--- src/rtl/avalon_streaming_arbiter.sv ---
// Purpose: packet-locked round-robin arbiter merging NUM_IN Avalon-ST sinks into one source.
// Latency: 1 cycle from accepted sink beat to aso_valid; one idle arbitration cycle between packets.
// Backpressure: asi_ready of the granted port follows out_free (!aso_valid || aso_ready); others held at 0.
//
// Ports:
//   clk, reset                        - single clock, synchronous active-high reset
//   asi_valid/data/startofpacket/endofpacket, asi_ready - NUM_IN sink ports (ready latency 0)
//   port_enable                       - per-port mask, consulted only when choosing a new packet
//   aso_valid/data/channel/startofpacket/endofpacket, aso_ready - merged source (ready latency 0)
//   busy                              - high while a packet is locked
//   grant_id                          - current or most recently granted port
module avalon_streaming_arbiter #(
    parameter int NUM_IN = 4,
    parameter int DATA_W = 8,
    parameter int CH_W   = 2
) (
    input  logic                     clk,
    input  logic                     reset,
    input  logic [NUM_IN-1:0]        asi_valid,
    input  logic [NUM_IN*DATA_W-1:0] asi_data,
    input  logic [NUM_IN-1:0]        asi_startofpacket,
    input  logic [NUM_IN-1:0]        asi_endofpacket,
    output logic [NUM_IN-1:0]        asi_ready,
    input  logic [NUM_IN-1:0]        port_enable,
    output logic                     aso_valid,
    output logic [DATA_W-1:0]        aso_data,
    output logic [CH_W-1:0]          aso_channel,
    output logic                     aso_startofpacket,
    output logic                     aso_endofpacket,
    input  logic                     aso_ready,
    output logic                     busy,
    output logic [CH_W-1:0]          grant_id
);

    localparam logic [0:0] ST_IDLE   = 1'b0;
    localparam logic [0:0] ST_LOCKED = 1'b1;

    logic [0:0]        state_q, state_d;
    logic [CH_W-1:0]   grant_id_q, grant_id_d;
    logic [CH_W-1:0]   last_grant_q, last_grant_d;
    logic              aso_valid_q, aso_valid_d;
    logic [DATA_W-1:0] aso_data_q, aso_data_d;
    logic [CH_W-1:0]   aso_channel_q, aso_channel_d;
    logic              aso_sop_q, aso_sop_d;
    logic              aso_eop_q, aso_eop_d;

    logic [NUM_IN-1:0] req;
    logic [CH_W-1:0]   cand;
    logic              found;
    logic              out_free;
    logic              accept;
    logic              sel_valid;
    logic [DATA_W-1:0] sel_data;
    logic              sel_sop;
    logic              sel_eop;

    always_comb begin
        state_d       = state_q;
        grant_id_d    = grant_id_q;
        last_grant_d  = last_grant_q;
        aso_valid_d   = aso_valid_q;
        aso_data_d    = aso_data_q;
        aso_channel_d = aso_channel_q;
        aso_sop_d     = aso_sop_q;
        aso_eop_d     = aso_eop_q;
        req           = asi_valid & port_enable;
        cand          = '0;
        found         = 1'b0;
        out_free      = !aso_valid_q || aso_ready;
        accept        = 1'b0;
        asi_ready     = '0;
        sel_valid     = 1'b0;
        sel_data      = '0;
        sel_sop       = 1'b0;
        sel_eop       = 1'b0;

        // Constant-index mux of the granted sink port.
        for (int i = 0; i < NUM_IN; i++) begin
            if (grant_id_q == CH_W'(i)) begin
                sel_valid = asi_valid[i];
                sel_data  = asi_data[i*DATA_W +: DATA_W];
                sel_sop   = asi_startofpacket[i];
                sel_eop   = asi_endofpacket[i];
                asi_ready[i] = (state_q == ST_LOCKED) && out_free && !reset;
            end
        end

        case (state_q)
            ST_IDLE: begin
                // Round-robin: search upward starting one past the last packet owner.
                for (int k = 1; k <= NUM_IN; k++) begin
                    cand = CH_W'((int'(last_grant_q) + k) % NUM_IN);
                    if (!found && req[cand]) begin
                        found      = 1'b1;
                        grant_id_d = cand;
                    end
                end
                if (found) begin
                    state_d = ST_LOCKED;
                end
            end
            ST_LOCKED: begin
                accept = sel_valid && out_free && !reset;
            end
            default: begin
                state_d = ST_IDLE;
            end
        endcase

        if (accept) begin
            aso_valid_d   = 1'b1;
            aso_data_d    = sel_data;
            aso_channel_d = grant_id_q;
            aso_sop_d     = sel_sop;
            aso_eop_d     = sel_eop;
            // EOP alone ends the lock; SOP is forwarded but never interpreted.
            if (sel_eop) begin
                last_grant_d = grant_id_q;
                state_d      = ST_IDLE;
            end
        end else if (aso_valid_q && aso_ready) begin
            aso_valid_d = 1'b0;
        end
    end

    always_ff @(posedge clk) begin
        if (reset) begin
            state_q       <= ST_IDLE;
            grant_id_q    <= '0;
            last_grant_q  <= CH_W'(NUM_IN - 1);
            aso_valid_q   <= 1'b0;
            aso_data_q    <= '0;
            aso_channel_q <= '0;
            aso_sop_q     <= 1'b0;
            aso_eop_q     <= 1'b0;
        end else begin
            state_q       <= state_d;
            grant_id_q    <= grant_id_d;
            last_grant_q  <= last_grant_d;
            aso_valid_q   <= aso_valid_d;
            aso_data_q    <= aso_data_d;
            aso_channel_q <= aso_channel_d;
            aso_sop_q     <= aso_sop_d;
            aso_eop_q     <= aso_eop_d;
        end
    end

    assign aso_valid         = aso_valid_q;
    assign aso_data          = aso_data_q;
    assign aso_channel       = aso_channel_q;
    assign aso_startofpacket = aso_sop_q;
    assign aso_endofpacket   = aso_eop_q;
    assign busy              = (state_q == ST_LOCKED) && !reset;
    assign grant_id          = grant_id_q;

endmodule

--- config.mk ---
export PLATFORM = ihp-sg13g2
export DESIGN_NAME = avalon_streaming_arbiter
export DESIGN_NICKNAME = d
export VERILOG_FILES = /design/src/rtl/avalon_streaming_arbiter.sv
export SDC_FILE = /design/constraint.sdc
export NUM_CORES = 1
export LEC_CHECK = 0
export BUFFER_PORTS_ARGS = -buffer_cell sg13g2_buf_1
export CORE_UTILIZATION = 45
export CTS_CLUSTER_SIZE = 7
export DETAILED_ROUTE_END_ITERATION = 8
export PLACE_DENSITY = 0.77
export REMOVE_ABC_BUFFERS = 1
export SYNTH_ARGS = -nofsm -noshare
export SYNTH_HDL_FRONTEND = slang
export SYNTH_SLANG_ARGS = --single-unit
--- constraint.sdc ---
create_clock -name clk -period 2.25 [get_ports clk]
set_clock_uncertainty 0.1 [all_clocks]
set_input_delay 0.1125 -clock clk [delete_from_list [all_inputs] [get_ports clk]]
set_output_delay 0.1125 -clock clk [all_outputs]
set_load 0.05 [all_outputs]
==> results of run 1 <==
-- cells by family after synthesis --
group | after synthesis | share of synthesized area (%)
muxes | 13 | 20.0
and+or+nand+nor | 57 | 22.5
DFF | 18 | 38.8
buffers and inverters | 15 | 7.90
AOI/OAI and AO/OA | 25 | 10.5
other | 1 | 0.319
-- worst max-delay path by stage --
stage	startpoint	slack, ns	endpoint
2_1_floorplan	grant_id[0]$_SDFFE_PP0P_	0.30	last_grant_q[0]$_SDFFE_PP1P_
3_3_place_gp	grant_id[0]$_SDFFE_PP0P_	0.84	aso_data[0]$_SDFFE_PP0P_
3_5_place_dp	grant_id[0]$_SDFFE_PP0P_	0.82	aso_data[0]$_SDFFE_PP0P_
4_1_cts	grant_id[0]$_SDFFE_PP0P_	0.73	asi_ready[0]
5_1_grt	grant_id[0]$_SDFFE_PP0P_	0.66	asi_ready[0]
6_report	grant_id[0]$_SDFFE_PP0P_	0.74	asi_ready[0]
-- metal layers --
metal	vias up	wire length [um]	global-route usage (%)
Metal1	666	-	-
Metal2	489	2860	16.7
Metal3	9	2410	10.4
Metal4	0	42	0
Metal5	-	0	0
-- area by class of cell --
cell class / count / share of cell area [%]
inverters: 5 / 0.933
flip-flops and latches: 18 / 30.2
clock inverters: 2 / 0.373
tie cells: 18 / 4.48
repair buffers: 81 / 20.1
clock buffers: 5 / 2.49
multi-input cells: 95 / 41.4
-- state kept, by name, summed over array words and instances, names as in the netlist --
register / cells
aso_endofpacket: 1
aso_channel: 2
last_grant_q: 2
grant_id: 2
state_q: 1
aso_valid: 1
aso_startofpacket: 1
aso_data: 8
-- worst max-delay path: cells and delay by family (launching register included) --
| kind | cells | cell delay (ns) |
|---|---|---|
| buffers and inverters | 3 | 0.71 |
| flip-flops | 1 | 0.30 |
| AND/OR/NAND/NOR | 1 | 0.10 |
-- cell usage in the layout, fill, tap and decap left out, types with 2 or more instances in the layout --
cell,instances
buf_1,81
dfrbpq_1,18
tiehi,18
nand2_1,15
a21oi_1,14
mux4_1,11
nand2b_1,10
inv_1,7
nor2_1,7
o21ai_1,6
nor3_1,5
buf_4,5
nand3_1,4
a22oi_1,4
and2_1,3
nor2b_1,3
and3_1,2
mux2_1,2
nand3b_1,2
nand4_1,2
-- metrics by stage --
| stage | util [%] | power, W |
|---|---|---|
| after floorplan | - | 0.000600 |
| after global placement | 59.0 | 0.000653 |
| after detailed placement | 59.0 | 0.000654 |
| after CTS | 60.8 | 0.000814 |
| after global routing | 60.8 | 0.000844 |
| final | 60.8 | 0.000813 |
-- power by group through the flow --
stage | Sequential (W) | Clock (W) | Combinational [W]
2_1_floorplan | 0.000501 | 0 | 0.0000997
3_3_place_gp | 0.000469 | 0 | 0.000183
3_5_place_dp | 0.000470 | 0 | 0.000184
4_1_cts | 0.000465 | 0.000165 | 0.000185
5_1_grt | 0.000467 | 0.000178 | 0.000199
6_report | 0.000465 | 0.000163 | 0.000185
==> summary.txt, run 1 <==
Drt
  • Via count: 1164
  • Via/cell ratio: 5.20
  • First drt pass iteration count: 4
  • DRC Markers: 0
  • Routed WL: 5320 um
  • Drt first-iter violations: 53
  • Wire length per cell: 23.7 um
  • ANT nets after route: 0

STA
  • Final hold violation count: 0
  • RSZ-0062 raised after global routing: false
  • Max-slew headroom: 90.2%
  • Tcrit/Tclk final: 67.0%
  • Pins Over Slew Limit: 0
  • Setup violators final: 0
  • Post-route setup slack: 0.743 ns
  • Worst hold slack: 0.0771 ns
  • Least-Margin Pin Slew: 0.246 ns
  • Fmax: 664 MHz
  • Max-fanout violation count: 0
  • TNS Setup: 0 ns
  • Fin crit period: 1.51 ns

Synthesis
  • Post-synth top cells: dfrbpq_1, nand2_1, a21oi_1
  • Cells after Synth: 129
  • Total of warnings raised by yosys: 1
  • Dominant synthesized flop cell: dfrbpq_1
  • Mapped Avg Cell Area: 17.6 um2
  • Mapped cell area: 2280 um2
  • Synth top area share: 38.8%
  • Yosys reg bits: 18
  • Synth cell types: 28
  • Sequential fraction of the synthesis area: 38.8%
  • Leading cell type by number of instances after synthesis: dfrbpq_1
  • Area contributors post-synth: dfrbpq_1, mux4_1, a21oi_1, nand2_1, nand2b_1
  • Synth area leader: dfrbpq_1

Placed design
  • Pre-CTS WS: 0.825 ns
  • Placed instance area: 2830 um2
  • Placer Congestion: 0.583
  • Detailed placer's ending HPWL: 4550 um
  • Port Buffer Count: 70
  • Cells after DPL: 217

Layout
  • Filler cells: 282
  • Final Non-Filler Cells: 224
  • Design Area, Final: 2920 um2
  • N_diodes: 0
  • Footprint of the multi-input gates: 1210 um2
  • FF+latch area: 882 um2
  • Share of post-route cells with drive strength above 1: 3.13%
  • Nets: 275
  • Area delta synth->final: 28.2%

Global routing
  • Global Route Usage Sum: 6.57%
  • Vias in the first global route: 1259
  • GR Overflow Total: 0
  • Largest net degree at the start of global routing: 9
  • First-pass GRT wire length: 8060 um
  • Initial antenna violation count: 0

Clock tree
  • Sinks on Clock Net: 18
  • Clock slew at reported path FFs: 0.04 ns
  • Hold buffer count at cts: 0
  • # Post-CTS Setup Buffers: 0
  • Worst-Skew Late Latency: 0.18 ns
  • Max clock buf depth: 2
  • CTS resizes: 0
  • Root Buffer: buf_4
  • CTS H-Tree Depth: 2
  • CTS Buf Count: 5
  • CTS tree: done

Setup path
  • CP most frequent cell: buf_1
  • Startpoint Class: flop
  • R2r startpoint: grant_id[0]$_SDFFE_PP0P_
  • FF-to-FF path depth: 5
  • Register-to-register setup slack: 0.82 ns
  • CP cell instances: buf_1, buf_1, nor3_1, buf_1
  • Slowest Stage Delay on Critical Path: 0.30 ns
  • WS Path Type: flop to primary output
  • WP data arrival: 1.29 ns
  • R2R Path End: aso_data[0]$_SDFFE_PP0P_
  • CP max-delay cell: dfrbpq_1
  • Req. time, crit path: 2.04 ns
  • Max Fanout on Critical Path: 7
  • Crit. End Element: primary output

Power and ir drop
  • Leak Pwr: 127 nW
  • Net Switching: 0.000188 W
  • Net Sw Frac: 23.1%
  • Max VDD drop: 0.00131 V
  • Sequential share of power: 57.2%
  • Total power per unit cell area: 279 nW/um2
  • Internal power: 0.000625 W
  • Clock Power Share: 20.1%
  • Combinational Power Share: 22.7%

Floorplanning
  • Core Region: 4800 um2
  • Die Area: 11300 um2
  • Tapcells inserted: 0
  • Die W: 106 um
  • # IOs: 71
  • Initial core utilization: 47.4%
  • Die Y: 106 um
  • Floorplan row count: 18

Status
  • Status: finished clean

Worst hold path
  • Cells on Worst Hold Path: 3
  • Hold worst-path end: aso_valid$_SDFFE_PP0P_
  • Hold path start: aso_ready
  • Hold WC Path Type: input pin to flop

Flow run
  • Max_cap viols: 0
Note: power is estimated with default switching activity, not from simulation.
==> run 2, diff against run 1 <==
--- a/config.mk
+++ b/config.mk
@@ -5,6 +5,7 @@
 export SDC_FILE = /design/constraint.sdc
 export NUM_CORES = 1
 export LEC_CHECK = 0
+export ABC_AREA = 1
 export BUFFER_PORTS_ARGS = -buffer_cell sg13g2_buf_1
 export CORE_UTILIZATION = 45
 export CTS_CLUSTER_SIZE = 7
==> constraint.sdc (replaced) <==
create_clock -name clk -period 1.4 [get_ports clk]
set_clock_uncertainty 0.1 [all_clocks]
set_input_delay 0.07 -clock clk [delete_from_list [all_inputs] [get_ports clk]]
set_output_delay 0.07 -clock clk [all_outputs]
set_load 0.05 [all_outputs]
==> summary.txt, run 2 <==
Status
  • Status: finished clean (unchanged)

Synthesis
  • Synth cell types: 23 (was 28)
  • Compound-Gate Fraction of Synth Area: 27.5% (was 10.5%)
  • Post-synthesis simple-gate area fraction: 23.9% (was 22.5%)
  • Cells after Synth: 161 (was 129)
  • Synth area leader: dfrbpq_1 (unchanged)
  • Sequential fraction of the synthesis area: 38.4% (was 38.8%)
  • Synth top area share: 38.4% (was 38.8%)
  • Mapped Avg Cell Area: 14.3 um2 (was 17.6 um2)
  • Mux cell area share after synthesis: 0% (was 20.0%)
  • XOR/XNOR share of the synthesized area: 0.633% (was 0%)
  • Area contributors post-synth: dfrbpq_1, a21oi_2, a22oi_1, nand2_1, nor2_2 (was dfrbpq_1, mux4_1, a21oi_1, nand2_1, nand2b_1)
  • Total of warnings raised by yosys: 1 (unchanged)
  • Dominant synthesized flop cell: dfrbpq_1 (unchanged)
  • Post-synth top cells: nand2_1, a22oi_1, dfrbpq_1 (was dfrbpq_1, nand2_1, a21oi_1)
  • Leading cell type by number of instances after synthesis: nand2_1 (was dfrbpq_1)
  • Mapped cell area: 2300 um2 (was 2280 um2)
  • Yosys reg bits: 18 (unchanged)
  • Largest family of logic cells by synthesized area: compound AO/OA/AOI/OAI gates (was simple AND/OR/NAND/NOR gates)

Setup path
  • WS Path Type: flop to flop (was flop to primary output)
  • CP cell instances: inv_1, nor2_1, buf_1, a22oi_1, nand2_1, nor2b_2, a21oi_1, o21ai_1 (was buf_1, buf_1, nor3_1, buf_1)
  • R2R Path End: last_grant_q[1]$_SDFFE_PP1P_ (was aso_data[0]$_SDFFE_PP0P_)
  • FF-to-FF path depth: 8 (was 5)
  • Req. time, crit path: 1.36 ns (was 2.04 ns)
  • Startpoint Class: flop (unchanged)
  • Crit. End Element: flop (was primary output)
  • Register-to-register setup slack: 0.11 ns (was 0.82 ns)
  • Max Fanout on Critical Path: 7 (unchanged)
  • Slowest Stage Delay on Critical Path: 0.25 ns (was 0.30 ns)
  • R2r startpoint: grant_id[1]$_SDFFE_PP0P_ (was grant_id[0]$_SDFFE_PP0P_)
  • WP data arrival: 1.24 ns (was 1.29 ns)
  • CP max-delay cell: dfrbpq_1 (unchanged)

Layout
  • Area delta synth->final: 29.6% (was 28.2%)
  • Final core occ: 61.5% (was 60.8%)
  • Share of post-route cells with drive strength above 1: 17.4% (was 3.13%)
  • Commonest non-fill, non-tap cells in the layout: buf_1, nand2_1, a22oi_1 (was buf_1, dfrbpq_1, tiehi)
  • Most common cell after layout, fill and taps aside: buf_1 (unchanged)
  • Nets: 309 (was 275)
  • Max reg flops: 8 (unchanged)
  • N_diodes: 0 (unchanged)
  • Final Non-Filler Cells: 258 (was 224)

Drt
  • Via count: 1384 (was 1164)
  • DRC Markers: 0 (unchanged)
  • ANT nets after route: 0 (unchanged)
  • Wire length per cell: 22.9 um (was 23.7 um)
  • Via/cell ratio: 5.36 (was 5.20)
  • Routed WL: 5900 um (was 5320 um)
  • First drt pass iteration count: 4 (unchanged)
  • Drt first-iter violations: 42 (was 53)

STA
  • Fin crit period: 1.29 ns
  • Max-slew headroom: 90.3% (was 90.2%)
  • Setup violators final: 0 (unchanged)
  • Pins Over Slew Limit: 0 (unchanged)
  • Least-Margin Pin Slew: 0.243 ns (was 0.246 ns)
  • Max-fanout violation count: 0 (unchanged)
  • RSZ-0062 raised after global routing: false (unchanged)
  • Tcrit/Tclk final: 91.8%
  • Fmax: 778 MHz
  • TNS Setup: 0 ns (unchanged)
  • Final hold violation count: 0 (unchanged)

Global routing
  • Largest net degree at the start of global routing: 9 (unchanged)
  • GR Overflow Total: 0 (unchanged)
  • Global Route Usage Sum: 7.35% (was 6.57%)
  • First-pass GRT wire length: 8810 um (was 8060 um)
  • Vias in the first global route: 1403 (was 1259)
  • Initial antenna violation count: 0 (unchanged)

Worst hold path
  • Hold worst-path end: aso_valid$_SDFFE_PP0P_ (unchanged)
  • Hold WC Path Type: input pin to flop (unchanged)
  • Hold path start: aso_ready (unchanged)
  • Cells on Worst Hold Path: 4 (was 3)

Power and ir drop
  • Leak Pwr: 126 nW (was 127 nW)
  • Total power per unit cell area: 458 nW/um2 (was 279 nW/um2)
  • Power, Total: 0.00136 W (was 0.000813 W)
  • Max VDD drop: 0.00532 V (was 0.00131 V)

Floorplanning
  • Floorplan row count: 18 (unchanged)
  • Core Region: 4830 um2 (was 4800 um2)
  • # IOs: 71 (unchanged)
  • Die W: 106 um (about the same)
  • Tapcells inserted: 0 (unchanged)
  • Die Area: 11300 um2 (about the same)
  • Die Y: 106 um (about the same)
  • Initial core utilization: 47.5% (was 47.4%)

Clock tree
  • CTS tree: done (unchanged)
  • Hold buffer count at cts: 0 (unchanged)
  • CTS resizes: 0 (unchanged)
  • # Post-CTS Setup Buffers: 0 (unchanged)
  • Worst-Skew Late Latency: 0.19 ns (was 0.18 ns)
  • CTS H-Tree Depth: 2 (unchanged)
  • CTS Buf Count: 5 (unchanged)
  • Clock slew at reported path FFs: 0.04 ns (about the same)
  • Max clock buf depth: 2 (unchanged)
  • Root Buffer: buf_4 (unchanged)
  • Sinks on Clock Net: 18 (unchanged)

Placed design
  • Port Buffer Count: 70 (unchanged)
  • Cells after DPL: 251 (was 217)
  • Placer Congestion: 0.526 (was 0.583)
  • Detailed placer's ending HPWL: 5090 um (was 4550 um)

Flow run
  • Max_cap viols: 0 (unchanged)
==> run 2: cell count changes after synthesis, sizes merged, moves of 3 or more <==
cell	change
a22oi	+18
nand2	+16
a21oi	+14
nor2	+12
mux4	-11
inv	+9
nand2b	-9
nor3	-4
and2	-3
==> run 2: cell type report <==
| cell class | instances | area [um2] |
|---|---|---|
| fillers | 285 | 1860 |
| multi-input cells | 119 | 1190 |
| flip-flops and latches | 18 | 882 |
| repair buffers | 82 | 601 |
| tie cells | 18 | 131 |
| inverters | 14 | 83.5 |
| clock buffers | 5 | 72.6 |
| clock inverters | 2 | 10.9 |
==> run 2: routing by layer <==
layer | track usage, % | routed length (um) | vias to the layer above
Metal1 | - | - | 739
Metal2 | 19.1 | 3130 | 615
Metal3 | 11.3 | 2610 | 30
Metal4 | 0 | 155 | 0
Metal5 | 0 | 0 | -
==> run 2: critical path, delay by kind of cell, from the launching register on <==
kind | cells | cell delay, ns
AOI/OAI and AO/OA | 3 | 0.25
and+or+nand+nor | 3 | 0.29
buffers and inverters | 2 | 0.26
DFF | 1 | 0.25
==> run 2: worst max-delay path by stage <==
stage                             startpoint                             end  cells past startpoint  slack [ns]
detailed placement  grant_id[0]$_SDFFE_PP0P_  aso_startofpacket$_SDFFE_PP0P_                      9        0.08
global route        grant_id[1]$_SDFFE_PP0P_    last_grant_q[0]$_SDFFE_PP1P_                      8       0.004
CTS                 grant_id[0]$_SDFFE_PP0P_  aso_startofpacket$_SDFFE_PP0P_                      9        0.06
floorplan           grant_id[1]$_SDFFE_PP0P_    last_grant_q[1]$_SDFFE_PP1P_                      8       -0.29
global placement    grant_id[1]$_SDFFE_PP0P_    last_grant_q[1]$_SDFFE_PP1P_                      8        0.13
finish              grant_id[1]$_SDFFE_PP0P_    last_grant_q[1]$_SDFFE_PP1P_                      8        0.11
==> run 2: logic make-up (layout without fill, tap and decap cells) <==
logic type	Yosys count	after routing
AOI/OAI and AO/OA	55	55
xor gates and xnor gates	1	1
buffers and inverters	23	103
DFF	18	18
other	1	18
and+or+nand+nor	63	63
==> run 2: stage by stage <==
step | hold WS [ns] | instance area (um2) | setup slack, ns
floorplan | 0.0227 | 2290 | -0.292
global placement | 0.194 | 2890 | 0.133
detailed placement | 0.196 | 2890 | 0.0807
CTS | 0.0151 | 2970 | 0.0572
global route | 0.0442 | 2970 | 0.00378
finish | 0.0220 | 2970 | 0.114
==> run 2: report_power, final <==
group / switching, W / internal (W)
Combinational: 0.000233 / 0.000118
Clock: 0.000120 / 0.000135
Sequential: 0.0000198 / 0.000736
==> run 3, diff against run 2 <==
--- a/config.mk
+++ b/config.mk
@@ -10,8 +10,10 @@
 export CORE_UTILIZATION = 45
 export CTS_CLUSTER_SIZE = 7
 export DETAILED_ROUTE_END_ITERATION = 8
+export GPL_TIMING_DRIVEN = 0
 export PLACE_DENSITY = 0.77
 export REMOVE_ABC_BUFFERS = 1
+export SETUP_SLACK_MARGIN = 0.2
 export SYNTH_ARGS = -nofsm -noshare
 export SYNTH_HDL_FRONTEND = slang
 export SYNTH_SLANG_ARGS = --single-unit
==> summary.txt, run 3 (synthesized netlist as in run 2, its figures left out) <==
Layout
  • Footprint of the multi-input gates: 1240 um2 (was 1190 um2)
  • N_diodes: 0 (unchanged)
  • Commonest non-fill, non-tap cells in the layout: buf_1, nand2_1, a22oi_1 (unchanged)
  • Nets: 333 (was 309)
  • Share of post-route cells with drive strength above 1: 27.0% (was 17.4%)
  • Area delta synth->final: 49.7% (was 29.6%)
  • Most common cell after layout, fill and taps aside: buf_1 (unchanged)
  • Filler cells: 254 (was 285)
  • FF+latch area: 885 um2 (was 882 um2)
  • Max reg flops: 8 (unchanged)

Setup path
  • Buf+Inv Stages, Crit Path: 5 (was 2)
  • Max Fanout on Critical Path: 6 (was 7)
  • WP data arrival: 1.27 ns (was 1.24 ns)
  • Startpoint Class: flop (unchanged)
  • CP cell instances: inv_4, nor2_2, buf_8, a22oi_1, nand2_1, nand2_2, buf_8, buf_16, nor2b_2, buf_1, o21ai_1 (was inv_1, nor2_1, buf_1, a22oi_1, nand2_1, nor2b_2, a21oi_1, o21ai_1)
  • Req. time, crit path: 1.36 ns (about the same)
  • WS Path Type: flop to flop (unchanged)
  • CP max-delay cell: dfrbpq_2 (was dfrbpq_1)
  • Cell family with most CP delay: buffers and inverters (was simple AND/OR/NAND/NOR gates)
  • CP most frequent cell: buf_8
  • Crit. End Element: flop (unchanged)
  • Slowest Stage Delay on Critical Path: 0.24 ns (was 0.25 ns)

Clock tree
  • Sinks on Clock Net: 18 (unchanged)
  • CTS H-Tree Depth: 2 (unchanged)
  • CTS Buf Count: 5 (unchanged)
  • Root Buffer: buf_4 (unchanged)
  • Clock slew at reported path FFs: 0.04 ns (about the same)
  • Max clock buf depth: 2 (unchanged)
  • Worst-Skew Late Latency: 0.19 ns (about the same)
  • CTS tree: done (unchanged)

Drt
  • Routed WL: 6640 um (was 5900 um)
  • DRC Markers: 0 (unchanged)
  • Metal3 WL post-DR: 2740 um (was 2610 um)
  • Via count: 1510 (was 1384)
  • First drt pass iteration count: 4 (unchanged)
  • Wire length per cell: 23.5 um (was 22.9 um)
  • Metal4 wire length: 237 um (was 155 um)
  • Via/cell ratio: 5.35 (was 5.36)
  • Wl on Metal2: 3670 um (was 3130 um)
  • ANT nets after route: 0 (unchanged)
  • Drt first-iter violations: 54 (was 42)

Global routing
  • GR Overflow Total: 0 (unchanged)
  • First-pass GRT wire length: 9690 um (was 8810 um)
  • Vias in the first global route: 1517 (was 1403)
  • Largest net degree at the start of global routing: 9 (unchanged)
  • Global Route Usage Sum: 7.93% (was 7.35%)
  • Initial antenna violation count: 0 (unchanged)

Placed design
  • Port Buffer Count: 70 (unchanged)
  • Placer Congestion: 0.512 (was 0.526)
  • Detailed placer's ending HPWL: 4890 um (was 5090 um)

Worst hold path
  • Hold WC Path Type: input pin to flop (unchanged)

Power and ir drop
  • Max VDD drop: 0.00628 V (was 0.00532 V)
  • Total power per unit cell area: 431 nW/um2 (was 458 nW/um2)
  • Power, Total: 0.00148 W (was 0.00136 W)
  • Leak Pwr: 108 nW (was 126 nW)

Flow run
  • Max_cap viols: 0 (unchanged)

STA
  • RSZ-0062 raised after global routing: true (was false)
  • Fmax: 765 MHz (was 778 MHz)
  • Least-Margin Pin Slew: 0.243 ns (about the same)
  • TNS Setup: 0 ns (unchanged)
  • Max-fanout violation count: 0 (unchanged)
  • Setup violators final: 0 (unchanged)
  • Fin crit period: 1.31 ns (was 1.29 ns)
  • Final hold violation count: 0 (unchanged)
  • Tcrit/Tclk final: 93.4% (was 91.8%)
  • Max-slew headroom: 90.3% (about the same)
  • Pins Over Slew Limit: 0 (unchanged)

Floorplanning
  • Die W: 106 um (unchanged)
  • Initial core utilization: 47.5% (unchanged)
  • Tapcells inserted: 0 (unchanged)
  • Die Area: 11300 um2 (unchanged)
  • Floorplan row count: 18 (unchanged)
  • Core Region: 4830 um2 (unchanged)
  • # IOs: 71 (unchanged)
  • Die Y: 106 um (unchanged)

Status
  • Status: finished clean (unchanged)
==> run 3: tightest hold or removal path, delay by kind of cell <==
kind	cells	cell delay, ns
buffers and inverters	2	0.10
AOI/OAI and AO/OA	1	0.06
and+or+nand+nor	1	0.03
==> run 3: cell type report <==
cell class	instances	area share, %
Clock buffer	5	2.11
Clock inverter	2	0.317
Inverter	14	2.90
Multi-Input combinational cell	119	36.0
Sequential cell	18	25.8
Tie cell	18	3.80
Timing Repair Buffer	106	29.1
==> run 3: power by group <==
group / internal [W] / switching (W) / total (W)
sequential: 0.000738 / 0.0000220 / 0.000760
clock: 0.000135 / 0.000118 / 0.000253
combinational: 0.000200 / 0.000268 / 0.000468
==> run 3: path summary, 6_finish.rpt <==
path	start	endpoint	slack (ns)	depth (start not counted)
max	grant_id[0]$_SDFFE_PP0P_	last_grant_q[1]$_SDFFE_PP1P_	0.09	11
min	aso_ready	aso_valid$_SDFFE_PP0P_	0.02	4
max reg2reg	grant_id[0]$_SDFFE_PP0P_	last_grant_q[1]$_SDFFE_PP1P_	0.09	11
min reg2reg	aso_data[4]$_SDFFE_PP0P_	aso_data[4]$_SDFFE_PP0P_	0.21	2
==> run 3: metrics by stage <==
| step | util [%] | cells | instance area, um2 | setup WS [ns] | hold WS (ns) |
|---|---|---|---|---|---|
| finish | 71.1 | 282 | 3440 | 0.0929 | 0.0218 |
| global route | 71.1 | 282 | 3440 | 0.0125 | 0.0391 |
| CTS | 66.9 | 271 | 3240 | 0.166 | 0.0137 |
| detailed placement | 60.0 | 253 | 2900 | -0.203 | 0.163 |
| global placement | 57.9 | 239 | 2800 | -0.543 | 0.193 |
| floorplan | - | 169 | 2290 | -0.292 | 0.0227 |
==> run 3: what timing repair did <==
item / CTS / global route
hold buffers: 1 / 0
setup buffers: 10 / 11
setup endpoints to repair: 21 / 20
gates resized for setup: 35 / 22
pin swaps: 3 / 5
hold endpoints to repair: 2 / 0
==> run 3: routing by layer <==
| layer | part of all wire (%) | GRT usage (%) |
|---|---|---|
| Metal2 | 55 | 21.0 |
| Metal3 | 41 | 11.8 |
| Metal4 | 3.6 | 0.130 |
| Metal5 | 0 | 0 |
